The PDK used here is IHP SG13G2 with a modified .lib file: the timing, capacitance and power values were changed, while the .lef, .gds and wire RC files are unchanged. All results below are for the modified .lib, and differ from what the original PDK gives.

## config.mk

```make
export PLATFORM = ihp-sg13g2
export DESIGN_NAME = ser_arbiter
export DESIGN_NICKNAME = d
export VERILOG_FILES = /design/src/rtl/ser_arbiter_pkg.sv /design/src/rtl/ser_shift.sv /design/src/rtl/ser_arbiter.sv
export SDC_FILE = /design/constraint.sdc
export NUM_CORES = 1
export LEC_CHECK = 0
export ABC_CLOCK_PERIOD_IN_PS = 1460
export BUFFER_PORTS_ARGS = -buffer_cell sg13g2_buf_4
export CAP_MARGIN = 20
export CORE_MARGIN = 20
export CORE_UTILIZATION = 50
export DETAILED_ROUTE_END_ITERATION = 8
export LIB_FILES = /design/modified/sg13g2_stdcell_typ_1p20V_25C.lib
export PLACE_DENSITY = 0.81
export SLEW_MARGIN = 20
export SYNTH_ARGS = -nofsm -noshare
export SYNTH_HDL_FRONTEND = slang
export SYNTH_SLANG_ARGS = --single-unit
```

## constraint.sdc

```tcl
create_clock -name CLK -period 1.46 [get_ports CLK]
set_input_delay 0.219 -clock CLK [delete_from_list [all_inputs] [get_ports CLK]]
set_output_delay 0.219 -clock CLK [all_outputs]
set_load 0.03 [all_outputs]
```

## src/rtl/ser_arbiter_pkg.sv

```systemverilog
// ser_arbiter_pkg: shared FSM encoding and default sizes for the serial arbiter
package ser_arbiter_pkg;
  localparam int DW_DEF = 8;
  localparam int NREQ_DEF = 4;
  typedef enum logic [1:0] {IDLE, SHIFT, LAST} state_t;
endpackage

```

## src/rtl/ser_shift.sv

```systemverilog
// ser_shift: load/shift register with bit counter, emits one MSB-first serial frame
module ser_shift #(
  parameter int DW = 8
) (
  input  logic          CLK,
  input  logic          RST,
  input  logic          load,
  input  logic          start,
  input  logic [DW-1:0] din,
  output logic          data_out,
  output logic          e_out,
  output logic          done
);
  localparam int CW = DW > 1 ? $clog2(DW) : 1;
  logic [DW-1:0] sreg;
  logic [CW-1:0] cnt;
  assign done = start && cnt == CW'(DW - 1);
  // the word itself carries no reset; only control state is cleared
  always_ff @(posedge CLK)
    if (load) sreg <= din;
    else if (start) sreg <= sreg << 1;
  always_ff @(posedge CLK or posedge RST)
    if (RST) begin
      cnt <= '0;
      data_out <= 1'b0;
      e_out <= 1'b0;
    end else begin
      data_out <= start & sreg[DW-1];
      e_out <= start;
      cnt <= (load || done) ? '0 : start ? cnt + 1'b1 : cnt;
    end
endmodule

```

## src/rtl/ser_arbiter.sv

```systemverilog
// ser_arbiter: round-robin arbiter that serializes the granted requester's word
module ser_arbiter
  import ser_arbiter_pkg::*;
#(
  parameter int DW = DW_DEF,
  parameter int NREQ = NREQ_DEF
) (
  input  logic                     CLK,
  input  logic                     RST,
  input  logic [NREQ-1:0]          req,
  input  logic [NREQ*DW-1:0]       data_in,
  output logic [NREQ-1:0]          ack,
  output logic                     data_out,
  output logic                     e_out,
  output logic [$clog2(NREQ)-1:0]  src_id,
  output logic                     busy
);
  localparam int IW = $clog2(NREQ);
  state_t state, next_state;
  logic [IW-1:0] ptr, gnt_idx, idx;
  logic found, load, start, done;
  // search begins one past the last grant so every requester gets its turn
  always_comb begin
    found = 1'b0;
    gnt_idx = '0;
    idx = '0;
    for (int i = 1; i <= NREQ; i++) begin
      idx = ptr + IW'(i);
      if (!found && req[idx]) begin
        found = 1'b1;
        gnt_idx = idx;
      end
    end
  end
  always_comb begin
    load = (state == IDLE || state == LAST) && found;
    start = state == SHIFT;
    next_state = load ? SHIFT : start ? (done ? LAST : SHIFT) : IDLE;
  end
  always_ff @(posedge CLK or posedge RST)
    if (RST) begin
      state <= IDLE;
      ptr <= IW'(NREQ - 1);
      ack <= '0;
      src_id <= '0;
      busy <= 1'b0;
    end else begin
      state <= next_state;
      ack <= load ? {{(NREQ-1){1'b0}}, 1'b1} << gnt_idx : '0;
      busy <= load || (busy && state != LAST);
      if (load) begin
        ptr <= gnt_idx;
        src_id <= gnt_idx;
      end
    end
  ser_shift #(.DW(DW)) u_shift (
    .CLK(CLK),
    .RST(RST),
    .load(load),
    .start(start),
    .din(data_in[gnt_idx*DW +: DW]),
    .data_out(data_out),
    .e_out(e_out),
    .done(done)
  );
endmodule
```

## ihp-sg13g2_excerpts/config.mk

```make
# From ihp-sg13g2/config.mk (excerpt)
# A value set with ?= is a default, which the design's own settings replace.
export DONT_USE_CELLS += \
sg13g2_lgcp_1 \
sg13g2_sighold \
sg13g2_slgcp_1 \
sg13g2_dfrbp_2
export IO_PLACER_V ?= Metal2
export IO_PLACER_H ?= Metal3
export CORE_MARGIN ?= 17.5
export PLACE_DENSITY ?= 0.65
export MIN_ROUTING_LAYER    ?= Metal2
export MAX_ROUTING_LAYER    ?= Metal5
```

## ihp-sg13g2_excerpts/tech.lef

```lef
# From ihp-sg13g2/lef/sg13g2_tech.lef (excerpt)
LAYER Metal1
  TYPE ROUTING ;
  DIRECTION HORIZONTAL ;
  PITCH 0.42 ;
  WIDTH 0.16 ;
END Metal1
LAYER Metal2
  TYPE ROUTING ;
  DIRECTION VERTICAL ;
  PITCH 0.48 ;
  WIDTH 0.20 ;
END Metal2
LAYER Metal3
  TYPE ROUTING ;
  DIRECTION HORIZONTAL ;
  PITCH 0.42 ;
  WIDTH 0.20 ;
END Metal3
LAYER Metal4
  TYPE ROUTING ;
  DIRECTION VERTICAL ;
  PITCH 0.48 ;
  WIDTH 0.20 ;
END Metal4
LAYER Metal5
  TYPE ROUTING ;
  DIRECTION HORIZONTAL ;
  PITCH 0.42 ;
  WIDTH 0.20 ;
END Metal5
# From ihp-sg13g2/lef/sg13g2_stdcell.lef (excerpt)
SITE CoreSite
  CLASS CORE ;
  SIZE 0.48 BY 3.78 ;
END CoreSite
```

## ihp-sg13g2_excerpts/setRC.tcl

```tcl
# From ihp-sg13g2/setRC.tcl (excerpt)
# kohm/um and pF/um, for estimates until the routed wires are extracted.
set_layer_rc -layer Metal2 -resistance 2.53519E-03 -capacitance 1.69121E-04
set_layer_rc -layer Metal3 -resistance 1.54329E-03 -capacitance 1.82832E-04
set_layer_rc -layer Metal4 -resistance 6.31424E-04 -capacitance 1.66454E-04
set_layer_rc -layer Metal5 -resistance 6.84051E-04 -capacitance 8.57431E-05
set_wire_rc -signal -resistance 2.07259E-03 -capacitance 1.73072E-04
set_wire_rc -clock -resistance 2.48603E-03 -capacitance 1.44812E-04
```

## ihp-sg13g2_excerpts/modified/cells.lib

```liberty
/* Modified .lib (not the original IHP SG13G2 values) */
/* Excerpt of the modified library that the flow read. It holds, for a selection of cell families,
   the type with the most instances after synthesis of run 1. It also covers part of the worst setup
   path after synthesis of run 1. Delay tables are given for some arcs of that path, cut to the rows
   and columns near its slews and loads. Of an arc's conditions, only those that set its delay on
   the path are kept. The other tables are samples, cut to their first index points. Everything else
   is left out. */
/* /design/modified/sg13g2_stdcell_typ_1p20V_25C.lib (modified) */
library (sg13g2_stdcell_typ_1p20V_25C) {
  delay_model : table_lookup;
  capacitive_load_unit (1,pf);
  leakage_power_unit : "1pW";
  time_unit : "1ns";
  voltage_unit : "1V";
  nom_voltage : 1.2;
  power_lut_template (POWER_7x7ds1) {
    variable_1 : input_transition_time;
    variable_2 : total_output_net_capacitance;
  }
  lu_table_template (TIMING_DELAY_7x7ds1) {
    variable_1 : input_net_transition;
    variable_2 : total_output_net_capacitance;
  }
  power_lut_template (passive_POWER_7x1ds1) {
    variable_1 : input_transition_time;
  }
  cell (sg13g2_a21o_1) {
    area : 12.7008;
    cell_leakage_power : 75.9821;
    pin (X) {
      direction : "output";
      function : "((A1*A2)+B1)";
      internal_power () {
        related_pin : "B1";
        rise_power (POWER_7x7ds1) {
          index_1 ("0.0186, 0.0966");
          index_2 ("0.001, 0.0234, 0.039");
          values ( \
            "0.00810638, 0.00864613, 0.00864799", \
            "0.0076446, 0.00810267, 0.0082766" \
          );
        }
      }
    }
    pin (A1) {
      direction : "input";
      capacitance : 0.00391332;
    }
    pin (A2) {
      direction : "input";
      capacitance : 0.00404257;
    }
    pin (B1) {
      direction : "input";
      capacitance : 0.00378955;
    }
  }
  cell (sg13g2_a21oi_1) {
    area : 9.072;
    pin (Y) {
      direction : "output";
      function : "!((A1*A2)+B1)";
      timing () {
        related_pin : "B1";
        timing_sense : negative_unate;
        timing_type : combinational;
        when : "(A1 * !A2)";
        cell_fall (TIMING_DELAY_7x7ds1) {
          index_1 ("0.0186, 0.0966");
          index_2 ("0.001, 0.0234");
          values ( \
            "0.021148, 0.0706354", \
            "0.0418461, 0.114497" \
          );
        }
      }
    }
    pin (A1) {
      direction : "input";
      capacitance : 0.00434004;
    }
    pin (A2) {
      direction : "input";
      capacitance : 0.00439127;
    }
    pin (B1) {
      direction : "input";
      capacitance : 0.00414474;
    }
  }
  cell (sg13g2_and2_1) {
    area : 9.072;
    cell_leakage_power : 60.5484;
    pin (X) {
      direction : "output";
      function : "(A*B)";
      timing () {
        related_pin : "A";
        timing_sense : positive_unate;
        timing_type : combinational;
        cell_rise (TIMING_DELAY_7x7ds1) {
          index_1 ("0.0186, 0.0966, 0.174");
          index_2 ("0.001, 0.0234");
          values ( \
            "0.0490601, 0.0999607", \
            "0.0728805, 0.124501", \
            "0.0885121, 0.140744" \
          );
        }
      }
    }
    pin (A) {
      direction : "input";
      capacitance : 0.00277139;
    }
    pin (B) {
      direction : "input";
      capacitance : 0.00276437;
    }
  }
  cell (sg13g2_buf_1) {
    area : 7.2576;
    cell_leakage_power : 49.6426;
    pin (X) {
      direction : "output";
      function : "A";
    }
    pin (A) {
      direction : "input";
      capacitance : 0.00258026;
    }
  }
  cell (sg13g2_buf_4) {
    area : 14.5152;
    pin (X) {
      direction : "output";
      function : "A";
      timing () {
        related_pin : "A";
        timing_sense : positive_unate;
        timing_type : combinational;
        cell_rise (TIMING_DELAY_7x7ds1) {
          index_1 ("0.0186, 0.0966");
          index_2 ("0.001, 0.0936, 0.156");
          values ( \
            "0.0715713, 0.147937, 0.192399", \
            "0.113688, 0.191248, 0.235478" \
          );
        }
      }
    }
    pin (A) {
      direction : "input";
      capacitance : 0.00422045;
    }
  }
  cell (sg13g2_dfrbpq_1) {
    area : 48.9888;
    cell_leakage_power : 285.889;
    pin (Q) {
      direction : "output";
      function : "IQ";
      timing () {
        related_pin : "CLK";
        timing_sense : non_unate;
        timing_type : rising_edge;
        cell_rise (TIMING_DELAY_7x7ds1) {
          index_1 ("0.0186, 0.0966");
          index_2 ("0.001, 0.0234");
          values ( \
            "0.107855, 0.152874", \
            "0.133779, 0.179194" \
          );
        }
      }
    }
    pin (CLK) {
      direction : "input";
      capacitance : 0.00285277;
      internal_power () {
        rise_power (passive_POWER_7x1ds1) {
          index_1 ("0.0186, 0.0966");
          values ( \
            "0.0123724, 0.0119398" \
          );
        }
      }
    }
    pin (D) {
      direction : "input";
      capacitance : 0.00146221;
    }
    pin (RESET_B) {
      direction : "input";
      capacitance : 0.00523926;
    }
    ff (IQ,IQN) {
      clear : "RESET_B'";
      clocked_on : "CLK";
      next_state : "D";
    }
  }
  cell (sg13g2_inv_1) {
    area : 5.4432;
    cell_leakage_power : 30.2415;
    pin (Y) {
      direction : "output";
      function : "!(A)";
      timing () {
        related_pin : "A";
        timing_sense : negative_unate;
        timing_type : combinational;
        cell_rise (TIMING_DELAY_7x7ds1) {
          index_1 ("0.0186, 0.0966, 0.174");
          index_2 ("0.001, 0.0234, 0.039");
          values ( \
            "0.0250889, 0.103574, 0.156327", \
            "0.0485967, 0.155402, 0.210257", \
            "0.0603403, 0.196457, 0.257709" \
          );
        }
      }
    }
    pin (A) {
      direction : "input";
      capacitance : 0.00332624;
    }
  }
  cell (sg13g2_mux4_1) {
    area : 38.1024;
    cell_leakage_power : 172.041;
    pin (X) {
      direction : "output";
      function : "(A0*(!S0*!S1))+(A1*(S0*!S1))+(A2*(!S0*S1))+(A3*(S0*S1))";
      timing () {
        related_pin : "S0";
        timing_sense : negative_unate;
        timing_type : combinational;
        when : "(A2 * !A3 * S1)";
        cell_fall (TIMING_DELAY_7x7ds1) {
          index_1 ("0.0186, 0.0966, 0.174");
          index_2 ("0.001, 0.0234");
          values ( \
            "0.185093, 0.26199", \
            "0.222707, 0.299469", \
            "0.246701, 0.32338" \
          );
        }
      }
      internal_power () {
        related_pin : "S1";
        rise_power (POWER_7x7ds1) {
          index_1 ("0.0186, 0.0966, 0.174");
          index_2 ("0.001, 0.0234, 0.039");
          values ( \
            "0.00959305, 0.00997901, 0.010038", \
            "0.00997153, 0.010439, 0.0104697", \
            "0.0103223, 0.0106759, 0.0107688" \
          );
        }
      }
    }
    pin (A0) {
      direction : "input";
      capacitance : 0.00389536;
    }
    pin (A1) {
      direction : "input";
      capacitance : 0.00386364;
    }
    pin (A2) {
      direction : "input";
      capacitance : 0.00389347;
    }
    pin (A3) {
      direction : "input";
      capacitance : 0.00397993;
    }
    pin (S0) {
      direction : "input";
      capacitance : 0.0115483;
    }
    pin (S1) {
      direction : "input";
      capacitance : 0.00702527;
    }
  }
  cell (sg13g2_nand2_1) {
    area : 7.2576;
    cell_leakage_power : 47.1224;
    pin (Y) {
      direction : "output";
      function : "!(A*B)";
      timing () {
        related_pin : "A";
        timing_sense : negative_unate;
        timing_type : combinational;
        cell_rise (TIMING_DELAY_7x7ds1) {
          index_1 ("0.0186, 0.0966");
          index_2 ("0.001, 0.0234");
          values ( \
            "0.0265801, 0.101627", \
            "0.0511356, 0.15153" \
          );
        }
      }
    }
    pin (A) {
      direction : "input";
      capacitance : 0.0040403;
    }
    pin (B) {
      direction : "input";
      capacitance : 0.00416937;
    }
  }
  cell (sg13g2_nor2_1) {
    area : 7.2576;
    cell_leakage_power : 33.9986;
    pin (Y) {
      direction : "output";
      function : "!(A+B)";
    }
    pin (A) {
      direction : "input";
      capacitance : 0.00416573;
    }
    pin (B) {
      direction : "input";
      capacitance : 0.00399911;
    }
  }
  cell (sg13g2_nor2b_1) {
    area : 9.072;
    pin (Y) {
      direction : "output";
      function : "!(A+!B_N)";
      timing () {
        related_pin : "B_N";
        timing_sense : positive_unate;
        timing_type : combinational;
        cell_rise (TIMING_DELAY_7x7ds1) {
          index_1 ("0.0186, 0.0966");
          index_2 ("0.001, 0.0234, 0.039");
          values ( \
            "0.069015, 0.195071, 0.281274", \
            "0.101212, 0.227506, 0.313974" \
          );
        }
      }
    }
    pin (A) {
      direction : "input";
      capacitance : 0.00400517;
    }
    pin (B_N) {
      direction : "input";
      capacitance : 0.00310432;
    }
  }
  cell (sg13g2_o21ai_1) {
    area : 9.072;
    cell_leakage_power : 54.4552;
    pin (Y) {
      direction : "output";
      function : "!((A1+A2)*B1)";
      timing () {
        related_pin : "A2";
        timing_sense : negative_unate;
        timing_type : combinational;
        cell_rise (TIMING_DELAY_7x7ds1) {
          index_1 ("0.0186, 0.0966");
          index_2 ("0.001, 0.0234");
          values ( \
            "0.0567293, 0.209873", \
            "0.0852605, 0.244432" \
          );
        }
      }
    }
    pin (A1) {
      direction : "input";
      capacitance : 0.00350641;
    }
    pin (A2) {
      direction : "input";
      capacitance : 0.00347422;
    }
    pin (B1) {
      direction : "input";
      capacitance : 0.00333802;
    }
  }
  cell (sg13g2_or2_1) {
    area : 9.072;
    cell_leakage_power : 45.958;
    pin (X) {
      direction : "output";
      function : "(A+B)";
      timing () {
        related_pin : "A";
        timing_sense : positive_unate;
        timing_type : combinational;
        cell_rise (TIMING_DELAY_7x7ds1) {
          index_1 ("0.0186, 0.0966");
          index_2 ("0.001, 0.0234, 0.039");
          values ( \
            "0.0417114, 0.0905323, 0.122673", \
            "0.0692125, 0.118421, 0.1506" \
          );
        }
      }
    }
    pin (A) {
      direction : "input";
      capacitance : 0.00269094;
    }
    pin (B) {
      direction : "input";
      capacitance : 0.00250386;
    }
  }
  cell (sg13g2_tiehi) {
    area : 7.2576;
    cell_leakage_power : 24.9684;
    pin (L_HI) {
      direction : "output";
      function : "1";
    }
  }
  cell (sg13g2_xor2_1) {
    area : 14.5152;
    cell_leakage_power : 77.6231;
    pin (X) {
      direction : "output";
      function : "(A^B)";
      timing () {
        related_pin : "A";
        timing_sense : non_unate;
        timing_type : combinational;
        cell_rise (TIMING_DELAY_7x7ds1) {
          index_1 ("0.0186, 0.0966");
          index_2 ("0.001, 0.0234, 0.039");
          values ( \
            "0.0569644, 0.184947, 0.272602", \
            "0.0847194, 0.217054, 0.304994" \
          );
        }
      }
    }
    pin (A) {
      direction : "input";
      capacitance : 0.00833064;
    }
    pin (B) {
      direction : "input";
      capacitance : 0.00744663;
    }
  }
}
```

(results with the modified .lib)
## Use of the excerpt's cells after synthesis of run 1

Cells by type:

| cell type | number | total area (sq um) |
|---|---|---|
| dfrbpq_1 | 24 | 1,175.7 |
| nand2_1 | 16 | 116.1 |
| a21o_1 | 10 | 127.0 |
| o21ai_1 | 9 | 81.6 |
| mux4_1 | 8 | 304.8 |
| nor2_1 | 7 | 50.8 |
| inv_1 | 6 | 32.7 |
| and2_1 | 4 | 36.3 |
| a21oi_1 | 3 | 27.2 |
| buf_1 | 3 | 21.8 |
| buf_4 | 2 | 29.0 |
| xor2_1 | 2 | 29.0 |
| nor2b_1 | 2 | 18.1 |
| or2_1 | 1 | 9.1 |
| tiehi | 1 | 7.3 |
| types not in the excerpt (15) | 19 | 255.8 |
| total | 117 | 2,322.4 |

## Slew, load and delay along the worst setup path after synthesis of run 1

OpenSTA, ideal clock, no wires.

- Path type: input port to flip-flop
- Arrival at the input port: 0.2190 ns

Arcs:

| cell type | timing arc | edges | input transition (ns) | output load (pF) | cell delay (ns) |
|---|---|---|---|---|---|
| nor2b_1 | B_N -> Y | rise -> rise | 0.0000 | 0.0088 | 0.1051 |
| a21oi_1 | B1 -> Y | rise -> fall | 0.0866 | 0.0033 | 0.0463 |
| o21ai_1 | A2 -> Y | fall -> rise | 0.0422 | 0.0044 | 0.0889 |
| buf_4 | A -> X | rise -> rise | 0.0805 | 0.0374 | 0.1354 |
| buf_8 | A -> X | rise -> rise | 0.0561 | 0.0637 | 0.0998 |
| mux4_1 | S0 -> X | rise -> fall | 0.0465 | 0.0040 | 0.2088 |
| a21o_1 | A2 -> X | fall -> fall | 0.0394 | 0.0015 | 0.1048 |

- Arrival time: 1.0079 ns
- Data required time: 1.3781 ns
- Slack: 0.3702 ns

(results with the modified .lib)
==> metrics.md, run 1 <==
| Metric | Value |
|---|---|
| Max Clock Skew | `0.00684 ns` |
| Max-slew violation count | `0` |
| Full die area | `0.0117 mm2` |
| Area growth syn-to-layout | `32.3%` |
| R2r worst-path depth | `6` |
| Cts hold-fix bufs | `0` |
| Tightest Hold Check Type | `flop to flop` |
| Reg-to-Reg Start | `ptr[1]` |
| Post-cts gate resize count | `0` |
| Vias in the first global route | `1,030` |
| Req. time, crit path | `1.59 ns` |
| Setup TNS Final | `0 ns` |
| CTS tree | `built` |
| Root Buffer | `buf_2` |
| CP cell instances | `nand2b_2, a21oi_2, nor3_2, buf_2, mux4_1, a21o_1` |
| Share of layout cells above drive strength 1 | `32.4%` |
| Metal3 usage | `8.52%` |
| Largest net degree at the start of global routing | `9` |
| CP Data Arrival Time | `1.33 ns` |
| Via/cell ratio | `5.46` |
| Slowest cell on crit path | `mux4_1` |
| Die X | `108 um` |
| Instance count on the critical path | `6` |
| Power density over the cells | `936 mW/mm2` |
| First-pass GRT wire length | `7290 um` |
| Total power | `0.00287 W` |
| GR Layer Usage Metal2 | `15.2%` |
| Core footprint | `0.00435 mm2` |
| # clock sinks | `24` |
| Initial core utilization | `53.4%` |
| Synth Instances | `117` |
| Reg2reg end | `u_shift.sreg[1]` |
| Multi-input logic area | `1000 um2` |
| Filler cell count | `190` |
| Gr usage total | `5.76%` |
| CP Launch Type | `flop` |
| Final setup viols | `0` |
| Global routing usage on Metal4 | `0.243%` |
| Maximum vdd drop | `6.52 mV` |
| Synth unique cells | `30` |
| # DRC | `0` |
| Global route overflow | `0` |
| Final worst path period need | `1.20 ns` |
| Syn Area/Cell | `19.8 um2` |
| Crit path launch | `ptr[1]` |
| Iter 0 DRT Violations | `24` |
| Seq/Total Area, Yosys | `50.6%` |
| Clock Latency Late Sink | `0.21 ns` |
| Busiest grt layer | `Metal2` |
| Worst-path clk slew | `0.07 ns` |
| Unrepaired setup endpoints after global routing | `false` |
| Post-DRT Antenna Nets | `0` |
| Drt pass-1 iters | `4` |
| H-tree depth | `2` |
| Vias after detailed routing | `977` |
| Antenna violations before repair | `0` |
| Nets | `219` |
| Max frequency | `0.831 GHz` |
| Syn. warnings | `1` |
| Crit path max-delay family | `simple AND/OR/NAND/NOR gates` |
| Post-CTS setup buffers | `0` |
| Reg area | `0.00118 mm2` |
| Final HPWL DP | `4040 um` |
| Crit path to | `u_shift.sreg[1]` |
| CP bufs+invs | `1` |
| Run status | `finished, final reports clean` |
| Row cnt | `17` |
| Critical Path Sink Type | `flop` |
| Max_cap viols | `0` |
| Port Buffers | `46` |
| Crit Path Class | `flop to flop` |
| Chip Height | `108 um` |
| Max-slew headroom | `87.0%` |
| Slowest cell delay on critical path | `0.27 ns` |
| Final Hold Viols | `0` |
| Global placement routability congestion | `0.575` |
| Routed WL | `4720 um` |
| Worst-Margin Slew | `0.327 ns` |
| WL per Instance | `26.4 um` |
| Critical Path Fanout Max | `7` |
| Num CTS Buffers | `5` |
| Antenna diodes | `0` |
| Worst R2R Setup Slack | `0.26 ns` |
| Max-fanout violation count | `0` |
| Lkg Pwr | `47.3 nW` |
| FF+latch count, synth | `24` |
| Top-level I/O count | `47` |
| Worst-case clock buffer depth | `2` |
| Tcrit/Tclk final | `82.4%` |
| Post-Syn Area | `0.00232 mm2` |
| TAP cells | `0` |
sequential cells by signal, summed over array words and instances, names as in the netlist:
register,count
busy,1
u_shift.e_out,1
u_shift.sreg,8
ack,4
u_shift.data_out,1
u_shift.cnt,3
src_id,2
ptr,2
state,2
routing by layer:
layer   vias up  wire, um
Metal5        -         0
Metal4        0        75
Metal3       16      1920
Metal2      414      2720
Metal1      547         -
per-stage QoR:
| step | cells | area (um2) | setup slack [ns] | util (%) | hold slack [ns] |
|---|---|---|---|---|---|
| final | 179 | 3070 | 0.257 | 70.6 | 0.200 |
| after global routing | 179 | 3070 | 0.185 | 70.6 | 0.204 |
| after CTS | 179 | 3070 | 0.261 | 70.6 | 0.196 |
| after detailed placement | 174 | 3030 | 0.204 | 69.6 | 0.185 |
| after global placement | 174 | 3030 | 0.227 | 69.6 | 0.182 |
| after floorplan | 124 | 2370 | 0.370 | - | 0.178 |
how the worst min path moves through the flow:
stage	start	endpoint	depth (start not counted)
finish	u_shift.sreg[7]	u_shift.data_out	1
detailed placement	u_shift.sreg[7]	u_shift.data_out	1
floorplan	u_shift.sreg[7]	u_shift.data_out	1
CTS	RST	busy	2
global placement	u_shift.sreg[7]	u_shift.data_out	1
global route	RST	busy	2
synthesized netlist by cell type:
cell type / instances / area (um2)
nand3b_1: 1 / 12.7
xor2_1: 2 / 29.0
dfrbpq_1: 24 / 1180
inv_1: 6 / 32.7
nand3_1: 2 / 18.1
buf_1: 3 / 21.8
mux4_1: 8 / 305
mux2_1: 1 / 18.1
nand2b_2: 1 / 14.5
a21oi_2: 1 / 14.5
tiehi: 1 / 7.26
mux2_2: 1 / 20.0
nor2_1: 7 / 50.8
a22oi_1: 1 / 10.8
or2_1: 1 / 9.07
buf_8: 2 / 47.2
nor3_2: 1 / 16.3
xnor2_1: 1 / 14.5
a21o_1: 10 / 127
a21oi_1: 3 / 27.2
nor3_1: 3 / 27.2
nor4_1: 1 / 10.9
and3_1: 1 / 12.7
and2_1: 4 / 36.3
buf_2: 1 / 9.07
o21ai_1: 9 / 81.6
nand2_1: 16 / 116
nand2b_1: 1 / 9.07
buf_4: 2 / 29.0
nor2b_1: 2 / 18.1
final cells by class:
| class | count | share of cell area, % |
|---|---|---|
| clock buffers | 5 | 1.48 |
| repair buffers | 58 | 24.7 |
| inverters | 6 | 1.06 |
| multi-input cells | 78 | 32.5 |
| tie cells | 8 | 1.89 |
| flip-flops and latches | 24 | 38.3 |
kinds of logic (layout without fill, tap and decap cells):
| logic type | after synthesis | count (layout) | synth area share [%] |
|---|---|---|---|
| DFF | 24 | 24 | 50.6 |
| muxes | 10 | 10 | 14.8 |
| xor gates and xnor gates | 3 | 3 | 1.88 |
| other | 1 | 8 | 0.313 |
| AOI/OAI and AO/OA | 24 | 24 | 11.2 |
| buffers and inverters | 14 | 69 | 6.02 |
| and+or+nand+nor | 41 | 41 | 15.2 |
worst register-to-register path: stages, from the launching register on:
cell	delay, ns
dfrbpq_1	0.18
nand2b_2	0.16
a21oi_2	0.08
nor3_2	0.11
buf_2	0.21
mux4_1	0.28
a21o_1	0.11
layout by cell type (no fill, tap or decap):
cell / netlist / layout
buf_2: 1 / 8
nor3_2: 1 / 1
mux4_1: 8 / 8
nand2_1: 16 / 16
nor2b_1: 2 / 2
buf_1: 3 / 9
nor2_1: 7 / 7
nand3b_1: 1 / 1
xnor2_1: 1 / 1
a21o_1: 10 / 10
nor4_1: 1 / 1
o21ai_1: 9 / 9
a21oi_1: 3 / 3
tiehi: 1 / 8
nor3_1: 3 / 3
a21oi_2: 1 / 1
and2_1: 4 / 4
inv_1: 6 / 6
mux2_1: 1 / 1
or2_1: 1 / 1
mux2_2: 1 / 1
nand3_1: 2 / 2
nand2b_1: 1 / 1
dfrbpq_1: 24 / 24
buf_4: 2 / 46
and3_1: 1 / 1
a22oi_1: 1 / 1
nand2b_2: 1 / 1
xor2_1: 2 / 2
power breakdown:
group	internal [W]	total (W)	switching (W)
combinational	0.000668	0.00115	0.000486
sequential	0.00138	0.00150	0.000120
clock	0.0000906	0.000223	0.000132
total	0.00214	0.00287	0.000738
Note: power is estimated with default switching activity, not from simulation.
==> inputs of run 2 (changes only) <==
ABC_CLOCK_PERIOD_IN_PS = 970   (was 1460)
CORE_UTILIZATION = 46   (was 50)
PLACE_DENSITY = 0.79   (was 0.81)
clock period = 0.97 ns   (was 1.46 ns; I/O delays follow)
(results with the modified .lib)
==> metrics.md, run 2 (synthesis results as in run 1) <==
| Metric | Value |
|---|---|
| Run status | `finished, violations left (was finished, final reports clean)` |
| Failing checks | `setup timing` |
| Max_cap viols | `0 (unchanged)` |
| Port Buffers | `46 (unchanged)` |
| Setup TNS Final | `-0.666 ns (was 0 ns)` |
| Req. time, crit path | `1.09 ns (was 1.59 ns)` |
| Vias in the first global route | `1,147 (was 1,030)` |
| # clock sinks | `24 (unchanged)` |
| Core footprint | `0.00480 mm2 (was 0.00435 mm2)` |
| Chip Height | `111 um (was 108 um)` |
| Max reg flops | `8 (unchanged)` |
| Routed WL | `5000 um (was 4720 um)` |
| Reg area | `0.00118 mm2 (about the same)` |
| Cts hold-fix bufs | `0 (unchanged)` |
| Via/cell ratio | `5.47 (was 5.46)` |
| Most common cell after layout, fill and taps aside | `buf_4 (unchanged)` |
| Antenna violations before repair | `0 (unchanged)` |
| Critical Path Fanout Max | `4 (was 7)` |
| Final worst path period need | `1.07 ns (was 1.20 ns)` |
| Share of layout cells above drive strength 1 | `38.1% (was 32.4%)` |
| First-pass GRT wire length | `7680 um (was 7290 um)` |
| CP Launch Type | `flop (unchanged)` |
| Final setup viols | `12 (was 0)` |
| Worst setup margin | `-0.0971 ns (was 0.257 ns)` |
| Commonest non-fill, non-tap cells in the layout | `buf_4 (53), dfrbpq_1 (23), nand2_1 (16), buf_1 (16), a21o_1 (10) (was buf_4 (46), dfrbpq_1 (24), nand2_1 (16))` |
| TAP cells | `0 (unchanged)` |
| WL per Instance | `25.4 um (was 26.4 um)` |
| Max-slew violation count | `0 (unchanged)` |
| Initial core utilization | `48.4% (was 53.4%)` |
| Gr usage total | `5.79% (was 5.76%)` |
| # DRC | `0 (unchanged)` |
| Num CTS Buffers | `5 (unchanged)` |
| Tightest Hold Check Type | `flop to flop (unchanged)` |
| Worst-case clock buffer depth | `2 (unchanged)` |
| Total power | `0.00494 W (was 0.00287 W)` |
| Antenna diodes | `0 (unchanged)` |
| Multi-input logic area | `0.00102 mm2 (was 1000 um2)` |
| Global placement routability congestion | `0.581 (was 0.575)` |
| Metal3 wire length | `2010 um (was 1920 um)` |
| Clock Latency Late Sink | `0.20 ns (was 0.21 ns)` |
| Filler cell count | `211 (was 190)` |
| Unrepaired setup endpoints after global routing | `true (was false)` |
| Area growth syn-to-layout | `45.5% (was 32.3%)` |
| Worst-path clk slew | `0.05 ns (was 0.07 ns)` |
| CP Data Arrival Time | `1.19 ns (was 1.33 ns)` |
| Full die area | `0.0123 mm2 (was 0.0117 mm2)` |
| Maximum vdd drop | `45.9 mV (was 6.52 mV)` |
| Top-level I/O count | `47 (unchanged)` |
| Placed cells | `186 (was 174)` |
| Final Non-Filler Cells | `197 (was 179)` |
| Power density over the cells | `1460 mW/mm2 (was 936 mW/mm2)` |
| Max frequency | `0.937 GHz (was 0.831 GHz)` |
| Vias after detailed routing | `1,077 (was 977)` |
| Reg with most FFs | `u_shift.sreg (unchanged)` |
| Drt pass-1 iters | `4 (unchanged)` |
| Max Clock Skew | `0.00379 ns (was 0.00684 ns)` |
| Final HPWL DP | `4200 um (was 4040 um)` |
| Die X | `111 um (was 108 um)` |
| Lkg Pwr | `53.9 nW (was 47.3 nW)` |
| Final hold slack | `0.195 ns (was 0.200 ns)` |
| Row cnt | `18 (was 17)` |
| Iter 0 DRT Violations | `64 (was 24)` |
| H-tree depth | `2 (unchanged)` |
| Max-slew headroom | `91.2% (was 87.0%)` |
| CTS tree | `built (unchanged)` |
| Post-DRT Antenna Nets | `0 (unchanged)` |
| Nets | `234 (was 219)` |
| Metal2 Wirelength | `2850 um (was 2720 um)` |
| DR WL Metal4 | `136 um (was 75 um)` |
| Root Buffer | `buf_4 (was buf_2)` |
| Tcrit/Tclk final | `110% (was 82.4%)` |
| Crit Path Class | `flop to flop (unchanged)` |
| Final Hold Viols | `0 (unchanged)` |
| Largest net degree at the start of global routing | `9 (unchanged)` |
| Critical Path Sink Type | `flop (unchanged)` |
| Worst-Margin Slew | `0.221 ns (was 0.327 ns)` |
| Largest registers | `u_shift.sreg: 8 flops, ack: 4 flops, u_shift.cnt: 3 flops (unchanged)` |
| Max-fanout violation count | `0 (unchanged)` |
| Global route overflow | `0 (unchanged)` |
==> run 2: cell count changes in the layout (fill, tap and decap cells not counted), sizes merged <==
cell  delta
buf     +18
==> run 2: cell type report <==
class / count / area share (%)
Clock buffer: 8 / 2.79
Sequential cell: 24 / 34.8
Timing Repair Buffer: 73 / 29.2
Tie cell: 8 / 1.72
Multi-Input combinational cell: 78 / 30.1
Inverter: 6 / 1.34
==> run 2: final timing paths <==
check | from | endpoint | slack, ns | depth (start not counted)
min in group asynchronous | RST | u_shift.e_out | 0.24 | 2
min reg2reg | u_shift.sreg[7] | u_shift.data_out | 0.19 | 1
min | u_shift.sreg[7] | u_shift.data_out | 0.19 | 1
max in group asynchronous | RST | src_id[0] | 0.45 | 3
max reg2reg | ptr[1] | u_shift.sreg[3] | -0.1 | 6
max | ptr[1] | u_shift.sreg[3] | -0.1 | 6
==> run 2: metrics by stage <==
| stage | area, um2 | setup slack (ns) | utilization, % |
|---|---|---|---|
| 3_5_place_dp | 3210 | -0.163 | 66.9 |
| 2_1_floorplan | 2400 | -0.0657 | - |
| 5_1_grt | 3380 | -0.139 | 70.4 |
| 3_3_place_gp | 3210 | -0.130 | 66.9 |
| 4_1_cts | 3320 | -0.0823 | 69.1 |
| 6_report | 3380 | -0.0971 | 70.4 |
==> run 2: per-layer routing <==
layer / share of wire, % / global-route usage [%] / up-vias
Metal5: 0 / 0 / -
Metal4: 2.7 / 0.0786 / 0
Metal2: 57 / 15.7 / 467
Metal3: 40 / 8.38 / 25
Metal1: - / - / 585
==> run 2: power by group <==
| group | total (W) | switching [W] | internal, W |
|---|---|---|---|
| sequential | 0.00226 | 0.000172 | 0.00209 |
| combinational | 0.00216 | 0.000849 | 0.00131 |
| clock | 0.000515 | 0.000218 | 0.000297 |
==> run 2: repair_timing <==
action | in CTS | in global routing
gates resized for setup | 2 | 10
pin swaps | 7 | 2
setup endpoints to repair | 13 | 14
setup buffers | 1 | 2
==> run 2: worst max-delay path: stages (launching register included) <==
cell	delay (ns)
dfrbpq_2	0.15
nand2b_2	0.13
a21oi_2	0.07
o21ai_1	0.17
buf_8	0.14
mux4_1	0.23
a21o_1	0.11
==> inputs of run 3 (changes only) <==
CORE_MARGIN = 30   (was 20)
REMOVE_ABC_BUFFERS = 1   (was default)
(results with the modified .lib)
==> metrics.md, run 3 (synthesis results as in run 1) <==
| Metric | Value |
|---|---|
| Run status | `finished, violations left (unchanged)` |
| Failing checks | `setup timing (unchanged)` |
| Reg area | `0.00118 mm2 (about the same)` |
| CP Launch Type | `flop (unchanged)` |
| Power density over the cells | `1440 mW/mm2 (was 1460 mW/mm2)` |
| Clock Latency Late Sink | `0.20 ns (about the same)` |
| Tcrit/Tclk final | `108% (was 110%)` |
| Global placement routability congestion | `0.593 (was 0.581)` |
| Final setup viols | `8 (was 12)` |
| Critical Path Sink Type | `flop (unchanged)` |
| Final HPWL DP | `4560 um (was 4200 um)` |
| Full die area | `0.0172 mm2 (was 0.0123 mm2)` |
| Post-place instance area | `0.00327 mm2 (was 0.00321 mm2)` |
| Share of layout cells above drive strength 1 | `37.3% (was 38.1%)` |
| DR WL Metal4 | `91 um (was 136 um)` |
| Largest net degree at the start of global routing | `9 (unchanged)` |
| Unrepaired setup endpoints after global routing | `true (unchanged)` |
| Worst R2R Setup Slack | `-0.08 ns (was -0.1 ns)` |
| Chip Height | `131 um (was 111 um)` |
| Largest registers | `u_shift.sreg: 8 flops, ack: 4 flops, u_shift.cnt: 3 flops (unchanged)` |
| Worst-path clk slew | `0.05 ns (about the same)` |
| Gr usage total | `4.36% (was 5.79%)` |
| Lkg Pwr | `51.9 nW (was 53.9 nW)` |
| TAP cells | `0 (unchanged)` |
| Nets | `241 (was 234)` |
| # DRC | `0 (unchanged)` |
| Max reg flops | `8 (unchanged)` |
| First-pass GRT wire length | `7920 um (was 7680 um)` |
| Via/cell ratio | `5.39 (was 5.47)` |
| Area growth syn-to-layout | `47.0% (was 45.5%)` |
| Tightest Hold Check Type | `flop to flop (unchanged)` |
| WL per Instance | `26.8 um (was 25.4 um)` |
| Global routing usage on Metal4 | `0% (was 0.0786%)` |
| Final Hold Viols | `0 (unchanged)` |
| Critical Path Fanout Max | `8 (was 4)` |
| Root Buffer | `buf_4 (unchanged)` |
| Antenna violations before repair | `0 (unchanged)` |
| Max Clock Skew | `0.00304 ns (was 0.00379 ns)` |
| Cts hold-fix bufs | `0 (unchanged)` |
| Req. time, crit path | `1.10 ns (was 1.09 ns)` |
| Max-slew violation count | `0 (unchanged)` |
| Core footprint | `0.00480 mm2 (unchanged)` |
| Drt pass-1 iters | `4 (unchanged)` |
| Design Area, Final | `0.00341 mm2 (was 0.00338 mm2)` |
| Multi-input logic area | `0.00102 mm2 (unchanged)` |
| Instance count on the critical path | `7 (was 6)` |
| CP Data Arrival Time | `1.18 ns (was 1.19 ns)` |
| Global route overflow | `0 (unchanged)` |
| Total power | `0.00492 W (was 0.00494 W)` |
| Max_cap viols | `0 (unchanged)` |
| Num CTS Buffers | `5 (unchanged)` |
| Vias in the first global route | `1,135 (was 1,147)` |
| Maximum vdd drop | `16.4 mV (was 45.9 mV)` |
| Antenna diodes | `0 (unchanged)` |
| # clock sinks | `24 (unchanged)` |
| Busiest grt layer | `Metal2 (unchanged)` |
| Routed WL | `5390 um (was 5000 um)` |
| Filler cell count | `223 (was 211)` |
| Most common cell after layout, fill and taps aside | `buf_4 (unchanged)` |
| Post-DRT Antenna Nets | `0 (unchanged)` |
| Iter 0 DRT Violations | `32 (was 64)` |
| Commonest non-fill, non-tap cells in the layout | `buf_4 (53), dfrbpq_1 (22), buf_1 (20) (was buf_4 (53), dfrbpq_1 (23), nand2_1 (16), buf_1 (16), a21o_1 (10))` |
| Metal3 wire length | `2460 um (was 2010 um)` |
| H-tree depth | `2 (unchanged)` |
| Initial core utilization | `48.4% (unchanged)` |
| Slowest cell on crit path | `nor3_2 (was mux4_1)` |
| Final hold slack | `0.191 ns (was 0.195 ns)` |
| CP bufs+invs | `2 (was 1)` |
| Crit Path Class | `flop to flop (unchanged)` |
| Max frequency | `0.954 GHz (was 0.937 GHz)` |
| Metal3 usage | `6.88% (was 8.38%)` |
| Worst-Margin Slew | `0.258 ns (was 0.221 ns)` |
| Max-slew headroom | `89.7% (was 91.2%)` |
| Max-fanout violation count | `0 (unchanged)` |
| Vias after detailed routing | `1,083 (was 1,077)` |
| GR Layer Usage Metal2 | `11.0% (was 15.7%)` |
| Slowest cell delay on critical path | `0.15 ns (was 0.23 ns)` |
| CP cell instances | `nand2b_2, a21oi_2, nor3_2, buf_8, buf_2, mux4_1, a21o_1 (was nand2b_2, a21oi_2, o21ai_1, buf_8, mux4_1, a21o_1)` |
| CTS tree | `built (unchanged)` |
| Worst-case clock buffer depth | `2 (unchanged)` |
| Top-level I/O count | `47 (unchanged)` |
| Worst setup margin | `-0.0781 ns (was -0.0971 ns)` |
| Crit path max-delay family | `simple AND/OR/NAND/NOR gates (was compound AO/OA/AOI/OAI gates)` |
| Metal2 Wirelength | `2840 um (was 2850 um)` |
| Reg with most FFs | `u_shift.sreg (unchanged)` |
| Final worst path period need | `1.05 ns (was 1.07 ns)` |
| Die X | `131 um (was 111 um)` |
| Row cnt | `18 (unchanged)` |
| R2r worst-path depth | `7 (was 6)` |
| Cells on Worst Hold Path | `1 (unchanged)` |
| Port Buffers | `46 (unchanged)` |
-- run 3: changes by cell type in the layout (fill, tap and decap cells not counted), sizes merged --
cell	before	now
buf	81	85
-- run 3: stage by stage --
step	util, %	TNS [ns]	setup slack, ns	instances
after CTS	70.3	-0.818	-0.112	200
after global placement	68.1	-0.878	-0.112	192
after floorplan	-	-7.46	-0.616	116
after global routing	71.1	-1.03	-0.132	201
after detailed placement	68.1	-1.44	-0.166	192
final	71.1	-0.574	-0.0781	201
-- run 3: path summary, 6_finish.rpt --
path                            startpoint                to
setup / recovery                    ptr[1]   u_shift.sreg[7]
min in group asynchronous              RST         src_id[1]
hold reg to reg            u_shift.sreg[7]  u_shift.data_out
setup reg to reg                    ptr[1]   u_shift.sreg[7]
max in group asynchronous              RST            ack[2]
hold / removal             u_shift.sreg[7]  u_shift.data_out
-- run 3: layout make-up --
cell class,instances,share of cell area [%]
inverter,6,1.01
tie,8,1.70
sequential,24,34.5
multi-input combinational,78,29.8
timing repair buffer,80,30.8
clock buffer,5,2.13
-- run 3: layer usage --
layer,vias to the layer above,part of all wire (%)
Metal1,594,-
Metal2,471,53
Metal3,18,46
Metal4,0,1.7
Metal5,-,0
-- run 3: repair_timing --
item                       CTS  global route
pin swaps                    6             5
resized for setup            3             6
setup buffers                3             1
setup endpoints to repair    9            14
-- run 3: worst register-to-register path, stage by stage, from the launching register on --
cell and delay, ns:
dfrbpq_2 0.14, nand2b_2 0.13, a21oi_2 0.07, nor3_2 0.15
buf_8 0.14, buf_2 0.10, mux4_1 0.13, a21o_1 0.11
-- run 3: where the power goes --
part / internal [W] / switching, W / total, W
logic: 0.00136 / 0.000844 / 0.00220
registers: 0.00209 / 0.000163 / 0.00225
clock network: 0.000251 / 0.000216 / 0.000467
total: 0.00370 / 0.00122 / 0.00492
